File: config.mk
export PLATFORM = asap7
export DESIGN_NAME = c3_bist_ctrl
export DESIGN_NICKNAME = d
export VERILOG_FILES = /design/src/rtl/c3_bist_ctrl.sv
export SDC_FILE = /design/constraint.sdc
export NUM_CORES = 1
export LEC_CHECK = 0
export ABC_CLOCK_PERIOD_IN_PS = 290
export BUFFER_PORTS_ARGS = -buffer_cell BUFx2_ASAP7_75t_R
export CORE_AREA = 1 1 9.1 9.3
export CORNER = TC
export CTS_CLUSTER_SIZE = 10
export DETAILED_ROUTE_END_ITERATION = 8
export DIE_AREA = 0 0 10.1 10.3
export PLACE_DENSITY = 0.8
export SYNTH_ARGS = -nofsm -noshare
export SYNTH_HDL_FRONTEND = slang
export SYNTH_SLANG_ARGS = --single-unit
File: constraint.sdc
# times in ps, capacitances in fF
create_clock -name clk -period 290 [get_ports clk]
set_clock_uncertainty 20 [all_clocks]
set_input_delay 14.5 -clock clk [delete_from_list [all_inputs] [get_ports clk]]
set_output_delay 14.5 -clock clk [all_outputs]
set_load 5 [all_outputs]
File: src/rtl/c3_bist_ctrl.sv
// Launch/capture self-test controller for the c3_slack block: LFSR-driven launch,
// one-cycle-later capture, golden compare and MISR compaction of the responses.
module c3_bist_ctrl #(
   parameter int unsigned PATTERNS = 15,
   parameter logic [3:0]  SEED     = 4'b0001
) (
   input  logic       clk,
   input  logic       rst_n,
   input  logic       start,
   input  logic       abort,
   output logic       nx1,
   output logic       nx2,
   output logic       nx3,
   output logic       nx4,
   input  logic       nx33,
   input  logic       nx44,
   input  logic       nx12,
   output logic       busy,
   output logic       done,
   output logic       pass,
   output logic [7:0] fail_cnt,
   output logic [7:0] first_fail,
   output logic [7:0] signature
);

   typedef enum logic [1:0] {
      ST_IDLE = 2'd0,
      ST_RUN  = 2'd1,
      ST_DONE = 2'd2
   } state_t;

   localparam logic [3:0] LP_SEED  = (SEED == 4'b0000) ? 4'b0001 : SEED;
   localparam logic       LP_EMPTY = (PATTERNS == 0) ? 1'b1 : 1'b0;
   localparam logic [7:0] LP_LAST  = (PATTERNS == 0) ? 8'd0 : 8'(PATTERNS - 1);

   // Expected {nx33, nx44, nx12} for a launched vector {nx4, nx3, nx2, nx1}.
   function automatic logic [2:0] golden(input logic [3:0] l);
      return {~l[2], l[3], ~(l[0] & l[1])};
   endfunction

   function automatic logic [7:0] misr_step(input logic [7:0] s, input logic [2:0] r);
      return {s[6:0], s[7] ^ s[5] ^ s[4] ^ s[3]} ^ {5'b00000, r};
   endfunction

   state_t     r_state;
   state_t     w_state_nxt;
   logic [3:0] r_lfsr;
   logic [7:0] r_idx;
   logic       r_busy;
   logic       r_done;
   logic       r_pass;
   logic [7:0] r_fail_cnt;
   logic [7:0] r_first_fail;
   logic [7:0] r_sig;
   logic [2:0] w_resp;
   logic       w_mismatch;
   logic [7:0] w_fail_nxt;

   assign w_resp     = {nx33, nx44, nx12};
   assign w_mismatch = (w_resp != golden(r_lfsr));
   assign w_fail_nxt = (w_mismatch && (r_fail_cnt != 8'hFF)) ? (r_fail_cnt + 8'd1) : r_fail_cnt;

   // State register.
   always_ff @(posedge clk or negedge rst_n) begin
      if (!rst_n) begin
         r_state <= ST_IDLE;
      end else begin
         r_state <= w_state_nxt;
      end
   end

   // Next-state decode; abort is only honoured while a run is active.
   always_comb begin
      w_state_nxt = r_state;
      case (r_state)
         ST_IDLE: begin
            if (start) begin
               w_state_nxt = LP_EMPTY ? ST_DONE : ST_RUN;
            end else begin
               w_state_nxt = ST_IDLE;
            end
         end
         ST_RUN: begin
            if (abort) begin
               w_state_nxt = ST_IDLE;
            end else if (r_idx == LP_LAST) begin
               w_state_nxt = ST_DONE;
            end else begin
               w_state_nxt = ST_RUN;
            end
         end
         ST_DONE: w_state_nxt = ST_IDLE;
         default: w_state_nxt = ST_IDLE;
      endcase
   end

   // Launch register, capture/compare and result registers.
   always_ff @(posedge clk or negedge rst_n) begin
      if (!rst_n) begin
         r_lfsr       <= 4'b0000;
         r_idx        <= 8'd0;
         r_busy       <= 1'b0;
         r_done       <= 1'b0;
         r_pass       <= 1'b0;
         r_fail_cnt   <= 8'd0;
         r_first_fail <= 8'hFF;
         r_sig        <= 8'd0;
      end else begin
         r_busy <= (w_state_nxt == ST_RUN);
         r_done <= (w_state_nxt == ST_DONE);
         case (r_state)
            ST_IDLE: begin
               if (start) begin
                  r_lfsr       <= LP_EMPTY ? 4'b0000 : LP_SEED;
                  r_idx        <= 8'd0;
                  r_pass       <= LP_EMPTY;
                  r_fail_cnt   <= 8'd0;
                  r_first_fail <= 8'hFF;
                  r_sig        <= 8'd0;
               end else begin
                  r_lfsr <= 4'b0000;
               end
            end
            ST_RUN: begin
               if (abort) begin
                  r_lfsr <= 4'b0000;
                  r_pass <= 1'b0;
               end else begin
                  r_fail_cnt <= w_fail_nxt;
                  r_sig      <= misr_step(r_sig, w_resp);
                  r_idx      <= r_idx + 8'd1;
                  if (w_mismatch && (r_first_fail == 8'hFF)) begin
                     r_first_fail <= r_idx;
                  end else begin
                     r_first_fail <= r_first_fail;
                  end
                  // Launch outputs drop to zero on the capture of the final pattern.
                  if (r_idx == LP_LAST) begin
                     r_lfsr <= 4'b0000;
                     r_pass <= (w_fail_nxt == 8'd0);
                  end else begin
                     r_lfsr <= {r_lfsr[2:0], r_lfsr[3] ^ r_lfsr[2]};
                  end
               end
            end
            ST_DONE: r_lfsr <= 4'b0000;
            default: r_lfsr <= 4'b0000;
         endcase
      end
   end

   assign nx1        = r_lfsr[0];
   assign nx2        = r_lfsr[1];
   assign nx3        = r_lfsr[2];
   assign nx4        = r_lfsr[3];
   assign busy       = r_busy;
   assign done       = r_done;
   assign pass       = r_pass;
   assign fail_cnt   = r_fail_cnt;
   assign first_fail = r_first_fail;
   assign signature  = r_sig;

endmodule

==> results.txt, run 1 <==
The number of standard cells in the final layout excluding fillers is 399. The average wire per standard cell is 1.682 um. The clock transition at the register clock pins on the worst setup and hold paths after CTS came out at 39 ps.

The count of unique library cells instantiated by Yosys came out at 32. The logic depth of the worst register-to-register path came out at 7. The final layout contains routed wiring with a total length of 671 um. The combined area of the multi-input logic cells came out at around 15 um2. The ratio of routed vias to standard cells is 6.529.

The power density of the placed cells came out at approximately 12000 nW/um2. The count of max-cap constraint violations came out at 0. The number of placed instances with taps included came out at 374.

The via total after detailed routing is 2605. The post-layout worst setup margin came out at -5.595 ps. The detailed-router iteration count before antenna repair came out at 4.

The type of destination of the critical path is a flop. The run finished, with violations left. On the critical path, the stage with the largest delay is an instance of DFFASRHQNx1. Routability-driven placement finished with a final weighted congestion of 0.5631.

The final reports fail on setup timing. In this run the worst setup path begins at busy. The count of fill cells added during filler insertion came out at around 330. The standard cell core area came out at ~65 um2. The worst register-to-register path begins at busy. The signal on the critical path passes through BUFx3 -> NAND3x2 -> OA31x2 -> OR5x1 -> BUFx3 -> XOR2x2 -> AND2x2. 38 I/O pins were placed. Once the floorplan was initialized, standard cells occupied 49.02% of the core. The number of port buffers is 37. In this run the remaining antenna-violating nets after routing total 0. The worst endpoint data arrival time came out at 314 ps.

The final global-route overflow total is 0. After synthesis, flip-flops and latches occupy 46.28% of the total area. The overall die width came out at just over 10 um.

The worst-skew pair later-pin latency came out at ~55 ps. Counting flops and latches in the post-synthesis netlist gives 39. The die is 10.30 um tall. The worst pin sits at a relative slew slack of 57.60%. VDD sags by at most 2.738 mV. The total standard cell area after synthesis is ~32 um2. The remaining routing DRC violations is 0. The final count of hold timing violations was 0. The max-slew violation count is 0. The fraction of the core area covered by cells at the end of the flow came out at 65.10%. The floorplan step defined a die boundary enclosing 104.0 um2. The sequential cell area in the final layout came out at around 15 um2. The overall track demand over capacity in global routing came out at under 10%. From synthesis to final layout, the design area changed by 32.82%. At the worst endpoint, the required time is 308 ps. By startpoint and endpoint, the worst setup path is classified as reg -> reg. The share of the clock period used by the worst path came out at 101.9%. TritonCTS built the clock tree.

The upper clock frequency limit is 3.383 GHz. The startpoint identified for the worst hold timing path is start. The placement-stage worst setup slack is -5.890 ps. Detailed placement ended at an HPWL of 498.8 um.

The post-route minimum period came out at 295.6 ps. Entering global routing, the biggest net connects 32 pins. In this design, the stage delay of the slowest critical-path cell is 67 ps.

The average cell area after synthesis came out at ~0.15 um2. The path type of the worst min-delay path is in -> reg. The leakage power summed over all cells is roughly 32 nW. The number of setup violations in the final report is 3.

The number of cells produced by synthesis is 216. The number of global-route vias before repair was 2460. By instance count, the cell type seen most on the critical path is BUFx3.

The measured slew at the worst slew-check pin is 135.7 ps. The number of synthesis warnings came out at 1. The number of buffers inserted during clock tree synthesis is 5. The number of H-tree levels came out at 2. The count of cells along the worst hold path came out at 5. The total power draw is 0.0005050 W. The net count of the finished layout is about 350. The clock drives 39 sinks.

The global-route wire length before repair came out at 1104 um. The DRC marker count from the first detailed-route iteration is 30. Setup repair after global routing could not meet its margin everywhere. The tree is rooted in a BUFx2. The clock passes through at most 2 buffers. The worst hold slack after final layout came out at approximately 2.0 ps. The number of antenna diodes in the final layout is 0. Of all nets on the critical path, the largest fanout is 3. The share of post-route cells with drive strength above 1 is 37.17%.

The number of rows created at floorplan came out at 30. STA classifies the critical path startpoint as a flop.
[synth_stat cells]
master,instances,area share (%)
DFFASRHQNx1,39,46
INVx1,35,4.8
AND4x1,13,4.2
AND3x1,11,3.0
NAND2x1,11,3.0
AO32x1,10,3.7
AOI21x1,10,3.7
XNOR2x2,9,4.5
NOR2x1,8,2.2
OAI21x1,8,2.9
AO21x1,7,1.9
BUFx2,7,1.6
OA21x2,6,1.9
OR3x1,6,1.6
OR4x1,6,1.9
AND2x2,5,1.4
NOR3x1,3,1.5
OR2x2,3,0.82
OR5x1,3,1.1
AOI221x1,2,1.3
BUFx3,2,0.55
OAI22x1,2,0.91
AO221x1,1,0.46
AO31x2,1,0.73
NAND3x1,1,0.50
NAND3x2,1,0.91
OA211x2,1,0.37
OA222x2,1,0.55
OA22x2,1,0.46
OA31x2,1,0.68
TIEHIx1,1,0.14
XOR2x2,1,0.50
[flip-flops by register name (all words and copies together) (netlist names)]
name / count
r_lfsr: 4
signature: 8
pass: 1
first_fail: 8
done: 1
busy: 1
fail_cnt: 8
r_idx: 8
[routing by layer]
metal  track usage, %  wire length [um]  share of wire (%)  up-vias
M1                  -                 -                  -      961
M4              2.508                70                 10       28
M6                  0                 0                  0        0
M7                  0                 0                  0        -
M3              16.76               349                 52      182
M2              17.63               224                 33     1432
M5              2.900                26                3.9        2
[stage by stage]
step	setup TNS, ps	cell area [um2]
floorplan	-141.8	33.81
global placement	-0.2812	40.36
detailed placement	-46.51	40.36
CTS	-5.408	42.37
global route	-33.56	42.43
finish	-8.509	42.43
[logic make-up after synthesis]
family	synth area share (%)
AO/OA/AOI/OAI	19.49
XOR/XNOR	5.021
buffers and inverters	6.937
flip-flops	46.28
other	0.1369
AND/OR/NAND/NOR	22.14
[layout by cell type (no fill, tap or decap), drive strengths merged]
cell	instances
BUF	92
DFFASRHQN	39
TIEHI	39
INV	37
AND4	13
AND3	11
NAND2	11
AOI21	10
AO32	10
XNOR2	9
NOR2	8
OAI21	8
AO21	7
OR3	6
OR4	6
OA21	6
AND2	5
OR2	3
OR5	3
NOR3	3
AOI221	2
OAI22	2
NAND3	2
OA31	1
AO221	1
OA211	1
OA222	1
AO31	1
XOR2	1
OA22	1
[area by class of cell]
type                            instances  area share [%]
Sequential cell                        39           34.85
Clock buffer                            6           1.031
Tie cell                               39           4.021
Timing Repair Buffer                   86           16.60
Clock inverter                          2          0.3436
Inverter                               35           3.643
Tap cell                               60           4.124
Multi-Input combinational cell        132           35.40
[worst max-delay path: cells and delay by family, from the launching register on]
kind	cells	cell delay, ps
flops	1	67
simple gates	3	80
buf+inv	2	49
xor+xnor	1	32
compound gates	1	29
[report_power, final]
part | switching [W] | total [W] | internal (W)
Sequential | 0.0000265 | 0.000183 | 0.000157
Combinational | 0.000138 | 0.000243 | 0.000105
Clock | 0.0000547 | 0.0000786 | 0.0000238
Total | 0.000220 | 0.000505 | 0.000285
[worst paths after layout]
kind | end | slack (ps)
setup / recovery | r_idx[5] | -6
hold reg to reg | first_fail[1] | 40
hold / removal | busy | 2
min in group asynchronous | first_fail[1] | 7
setup reg to reg | r_idx[5] | -6
max in group asynchronous | r_idx[4] | 192
[repair_timing]
| item | CTS | global route |
|---|---|---|
| hold buffers | 12 | 0 |
| hold endpoints to repair | 60 | 0 |
| pin swaps | 2 | 6 |
| setup endpoints to repair | 15 | 8 |
| gates resized for setup | 0 | 1 |
| setup buffers | 5 | 0 |
No activity file was read; power rests on OpenSTA's default activity.
==> inputs of run 2 (changes only) <==
SETUP_SLACK_MARGIN = 15.0   (was not set)
==> run 2 against run 1 <==
The run still ends with setup timing unresolved. Power up 1.5%. Utilization up 2.4 points. Final area up 3.7%. Largest power group unchanged.
==> results.txt, run 2 (synthesis results as in run 1) <==
The flow ran to the end, but the final reports show violations. The overall track demand over capacity in global routing came out at 8.044% (-0.12 points). The via total after detailed routing came to 2618 (+0.50%). The max-slew violation count came out at 0 (unchanged). The pin count of the biggest net entering global routing is 32 (unchanged). The detailed-router iteration count before antenna repair came out at 4 (unchanged). The HPWL after detailed placement is 496.3 um (-0.50%). The number of port buffers came out at 37 (unchanged). The most critical setup path has its startpoint at done. The number of global-route vias before repair is 2457 (-0.12%). The logic depth of the worst register-to-register path is 7 (unchanged). The measured slew at the worst slew-check pin was 139.2 ps (+3.535 ps).

The die area is 104.0 um2 (unchanged). The final wirelength is 683 um (+1.8%). The global-route wire length before repair was 1092 um (-1.1%).

The final instance area came out at 44.02 um2 (+3.7%). The overall die width was 10.10 um (unchanged). The leakage power summed over all cells came out at 34.91 nW (+8.8%).

The tree is rooted in a BUFx2. The cell with the largest stage delay on the worst path is DFFASRHQNx1. The sum of negative setup slack came to -0.9484 ps (+7.560 ps). The signal on the critical path passes through BUFx6f -> NAND3x2 -> OA31x2 -> OR5x1 -> BUFx6f -> XOR2x2 -> AND2x2. In this run the critical register-to-register path is launched from done.

The DRC marker count from the first detailed-route iteration came out at 73 (+140%). The ratio of routed vias to standard cells came out at 6.432 (-1.5%). The most frequent standard cell in the layout excluding fill and tap cells is BUFx2.

The number of setup violations in the final report is 1 (-2). The biggest fanout along the worst timing path is 5 (+2). The area growth from synthesis to layout is 37.79%. The type of destination of the critical path is a flop. The number of inserted diodes is 0 (unchanged). The buffer levels on the longest clock path came out at 2 (unchanged). The critical path is of the reg -> reg type.

The remaining antenna violation count was 0 (unchanged). The number of nets in the final layout came out at 354 (+2.6%). The power density of the placed cells is 11640 nW/um2 (-2.2%).

Setup repair after global routing could not meet its margin everywhere. The count of clock tree sinks is 39 (unchanged). In this run the worst setup path terminates at r_idx[5].

The maximum resistive drop on vdd came out at 2.923 mV (+6.8%). The boundary pin count is 38 (unchanged). The height of the die is 10.30 um (unchanged).

The endpoint required time on the critical path was 308 ps (about the same). The cell repeated most along the worst path is BUFx6f. The worst-skew pair later-pin latency came to 54 ps (about the same). The post-layout worst setup margin came to -0.9484 ps (+4.647 ps).

The count of max-cap constraint violations came out at 0 (unchanged). The TritonCTS clock tree is done. The average wire per standard cell is 1.678 um (-0.21%).

In this run the critical register-to-register path is captured at r_idx[5]. The share of the clock period used by the worst path came to 100.3% (-1.6 points). The number of buffers inserted during clock tree synthesis came to 5 (unchanged). The standard cell core area came out at 65.17 um2 (unchanged). The upper clock frequency limit came out at 3.437 GHz (+1.6%). The share of post-route cells with drive strength above 1 is 40.63% (+3.5 points).

In the layout the commonest cells are BUFx2 (54), DFFASRHQNx1 (39), TIEHIx1 (39). The largest incremental delay on the critical path is 66 ps (about the same). The setup slack of the worst register-to-register path came out at -0.9 ps (+5 ps). The placement-stage worst setup slack is 4.239 ps (+10.13 ps). The checks that failed: setup timing.

The worst endpoint data arrival time came out at 309 ps (-5 ps). The path type of the worst min-delay path is in -> async. The number of rows created at floorplan came out at 30 (unchanged).

The final count of hold timing violations is 0 (unchanged). The number of H-tree levels is 2 (unchanged). The initial core utilization is 49.02% (unchanged). The post-route minimum period is 290.9 ps (-4.647 ps).

The remaining routing DRC violations came to 0 (unchanged). The clock transition at the register clock pins on the worst setup and hold paths after CTS came out at 39 ps (about the same). The startpoint kind of the worst setup timing path is a flop. The final weighted congestion in routability-driven placement is 0.5707 (+1.3%). The relative slew slack came out at 56.50% (-1.1 points). The final global-route overflow total is 0 (unchanged). The post-place instance area is 40.52 um2 (+0.40%).
## run 2: worst min path at each step
stage               start  cells past startpoint            end
floorplan           rst_n                      0  first_fail[0]
global placement    rst_n                      1    fail_cnt[7]
detailed placement  rst_n                      1       r_idx[6]
CTS                 start                      4    fail_cnt[7]
global route        start                      4    fail_cnt[7]
finish              rst_n                      5  first_fail[5]
## run 2: worst max-delay path: cells and delay by family, from the launching register on
kind            cells  cell delay, ps
flops               1              66
xor+xnor            1              31
compound gates      1              29
buf+inv             2              46
simple gates        3              81
## run 2: routing by layer
metal / part of all wire, % / wire, um / global-route usage, % / vias up
M7: 0 / 0 / 0 / -
M2: 31 / 214 / 17.33 / 1408
M6: 0 / 0 / 0 / 0
M3: 52 / 357 / 16.85 / 198
M4: 12 / 83 / 2.229 / 35
M1: - / - / - / 977
M5: 4.0 / 27 / 2.702 / 0
## run 2: stage by stage
step | instances | util [%] | power, W | hold WS [ps]
finish | 407 | 67.54 | 0.0005124 | 1.978
global route | 407 | 67.54 | 0.0005286 | 0.5791
CTS | 400 | 66.22 | 0.0005067 | 2.058
detailed placement | 374 | 62.17 | 0.0004217 | 34.55
global placement | 374 | 62.17 | 0.0004187 | 33.71
floorplan | 254 | - | 0.0003518 | -32.17
## run 2: cell type report
class	count	area (um2)
Fill cell	336	21.16
Multi-Input combinational cell	132	15.37
Sequential cell	39	14.78
Timing Repair Buffer	95	8.296
Tap cell	60	1.750
Tie cell	39	1.706
Inverter	35	1.589
Clock buffer	5	0.3645
Clock inverter	2	0.1604
## run 2: power by group
part / internal [W] / switching, W / leakage [nW]
registers: 0.000157 / 0.0000283 / 6.13
logic: 0.000113 / 0.000139 / 28.3
clock network: 0.0000208 / 0.0000548 / 0.520
total: 0.000290 / 0.000222 / 34.9
## run 2: repair_timing
action                                 CTS  global route
endpoints found under the hold margin   57             0
setup endpoints to repair               22            21
hold buffers                            12             0
cloned                                   0             1
pin swaps                               13             8
resized for setup                        7             7
setup buffers                            7             6
==> inputs of run 3 (changes only) <==
CTS_BUF_LIST = BUFx4_ASAP7_75t_R BUFx8_ASAP7_75t_R BUFx16f_ASAP7_75t_R   (was not set)
==> run 3 against run 2 <==
The flow now finishes without violations. Final area down 3.3%. Final cell count down 2.7%. Combinational power down 5%. Non-clock buffer count down 11. Largest cell class unchanged.
==> results.txt, run 3 (synthesis results as in run 1) <==
The overall track demand over capacity in global routing is 7.954% (-0.090 points). TritonCTS built the clock tree. The number of global-route vias before repair is 2413 (-1.8%). The count of max-cap constraint violations was 0 (unchanged). STA classifies the critical path startpoint as a flop. The global-route wire length before repair came out at 1068 um (-2.2%). The number of buffers inserted during clock tree synthesis is 5 (unchanged). In this run the most critical hold path is launched from start. The remaining antenna violation count came out at 0 (unchanged). The number of rows created at floorplan came out at 30 (unchanged).

The measured slew at the worst slew-check pin came out at 136.0 ps (-3.233 ps). The remaining routing DRC violations came to 0 (unchanged). The leakage power summed over all cells came out at 32.63 nW (-6.5%).

The max-slew violation count came out at 0 (unchanged). The placement-stage worst setup slack came out at 4.239 ps (unchanged). The maximum resistive drop on vdd is 2.580 mV (-12%). The number of port buffers is 37 (unchanged). The worst setup path is captured at a flop. The HPWL after detailed placement was 496.3 um (unchanged). The standard cell core area is 65.17 um2 (unchanged). The share of post-route cells with drive strength above 1 is 37.80% (-2.8 points).

The share of the clock period used by the worst path was 99.96% (-0.37 points). The end point of the most critical hold path is pass. The final weighted congestion in routability-driven placement came out at 0.5707 (unchanged). The detailed-routed wire length on M3 is 336 um (-5.9%). The library cell used most frequently in the layout, excluding fill and tap cells, is BUFx2. The library cells used most frequently in the layout, excluding fill and tap cells, are BUFx2 (46), DFFASRHQNx1 (39), TIEHIx1 (39). The logic depth of the worst register-to-register path was 7 (unchanged). The ratio of routed vias to standard cells is 6.389 (-0.68%). The average wire per standard cell came out at 1.646 um (-1.9%). The number of nets in the final layout was 343 (-3.1%). The critical path is of the reg -> reg type. The final global-route overflow total came out at 0 (unchanged). The detailed-router iteration count before antenna repair came out at 4 (unchanged). The layout overhead on the synthesized area came out at 33.18%. The power density of the placed cells is 12070 nW/um2 (+3.6%).

The post-layout worst setup margin came out at 0.1169 ps (+1.065 ps). The run finished with clean final reports. The number of setup violations in the final report came out at 0 (-1). The biggest fanout along the worst timing path is 3 (-2).

The number of H-tree levels is 2 (unchanged). The final wirelength is 652 um (-4.5%). The largest incremental delay on the critical path came out at 62 ps (-4 ps).

The height of the die was 10.30 um (unchanged). The total power draw is 0.0005133 W (+0.18%). The number of placed instances with taps included is 374 (unchanged). The number of standard cells in the final layout excluding fillers came out at 396 (-2.7%). The clock transition at the register clock pins on the worst setup and hold paths after CTS came out at 24 ps (-15 ps). The initial core utilization was 49.02% (unchanged). The worst endpoint data arrival time is 309 ps (about the same). The DRC marker count from the first detailed-route iteration is 50 (-32%).

The boundary pin count is 38 (unchanged). The upper clock frequency limit is 3.450 GHz (+0.37%). The total length of routed M4 wires came out at 77 um (-7.2%). The die area is 104.0 um2 (unchanged). The fraction of the core area covered by cells at the end of the flow is 65.28% (-2.3 points).

The count of clock tree sinks came to 39 (unchanged). The worst register-to-register path ends at r_idx[5]. The overall die width is 10.10 um (unchanged). The wire length on M2 is 210 um (-1.9%). The relative slew slack came out at 57.51% (+1.0 points). Setup repair after global routing could not meet its margin everywhere.

The number of inserted diodes is 0 (unchanged). In this run the critical register-to-register path is launched from busy. The post-route minimum period is 289.9 ps (-1.065 ps).

The final count of hold timing violations came out at 0 (unchanged). The critical path goes through BUFx3 -> NAND3x2 -> OA31x2 -> OR5x1 -> BUFx6f -> XOR2x2 -> AND2x2. The pin count of the biggest net entering global routing is 32 (unchanged). The buffer levels on the longest clock path is 2 (unchanged). The tightest min-delay check is of the in -> reg type. The worst-skew pair later-pin latency came out at 56 ps (+2 ps).

The via total after detailed routing was 2530 (-3.4%). The count of cells along the worst hold path is 5. The cell with the largest stage delay on the worst path is DFFASRHQNx1.

Clock tree synthesis selected as its root buffer the cell BUFx4. The setup slack of the worst register-to-register path is 0.1 ps (about the same). The endpoint required time on the critical path is 309 ps (+2 ps).

The count of fill cells added during filler insertion is 358 (+6.5%).
[run 3: worst max path at each step]
stage             startpoint       endpoint  slack [ps]
5_1_grt                 busy       r_idx[5]          -5
6_report                busy       r_idx[5]         0.1
2_1_floorplan           done       r_idx[7]         -39
3_5_place_dp            busy       r_idx[0]           4
3_3_place_gp   first_fail[7]  first_fail[2]           4
4_1_cts                 busy       r_idx[5]         0.2
[run 3: layer usage]
| metal | GRT usage (%) | share of wire (%) |
|---|---|---|
| M5 | 2.940 | 4.1 |
| M6 | 0 | 0 |
| M4 | 2.229 | 12 |
| M2 | 16.99 | 32 |
| M3 | 16.56 | 52 |
| M7 | 0 | 0 |
[run 3: power breakdown]
part / switching, W / leakage, nW / total, W / internal (W)
combinational: 0.000137 / 25.7 / 0.000239 / 0.000103
clock: 0.0000542 / 0.776 / 0.0000887 / 0.0000344
sequential: 0.0000275 / 6.13 / 0.000185 / 0.000158
total: 0.000218 / 32.6 / 0.000513 / 0.000295
[run 3: cell type report]
| cell class | instances | area (um2) | area share [%] |
|---|---|---|---|
| clock buffers | 5 | 0.5103 | 1.199 |
| clock inverters | 2 | 0.1604 | 0.3770 |
| inverters | 35 | 1.589 | 3.735 |
| multi-input cells | 132 | 15.08 | 35.44 |
| flip-flops and latches | 39 | 14.78 | 34.75 |
| well taps | 60 | 1.750 | 4.112 |
| tie cells | 39 | 1.706 | 4.010 |
| repair buffers | 84 | 6.969 | 16.38 |
[run 3: critical path, delay by kind of cell (launching register included)]
| kind | cells | cell delay, ps |
|---|---|---|
| flip-flops | 1 | 62 |
| buffers and inverters | 2 | 48 |
| AND/OR/NAND/NOR | 3 | 83 |
| AO/OA/AOI/OAI | 1 | 29 |
| XOR/XNOR | 1 | 31 |
[run 3: repair_timing]
| item | CTS | global route |
|---|---|---|
| setup buffers | 5 | 1 |
| endpoints found under the hold margin | 60 | 0 |
| endpoints found under the setup margin | 20 | 21 |
| pin swaps | 4 | 10 |
| hold buffers | 9 | 0 |
| resized for setup | 1 | 1 |
[run 3: metrics by stage]
stage	hold slack, ps	TNS (ps)	area, um2
2_1_floorplan	-32.17	-141.8	33.99
3_3_place_gp	33.71	0	40.52
3_5_place_dp	34.55	0	40.52
4_1_cts	0.3486	0	42.40
5_1_grt	1.800	-11.12	42.54
6_report	0.6153	0	42.54
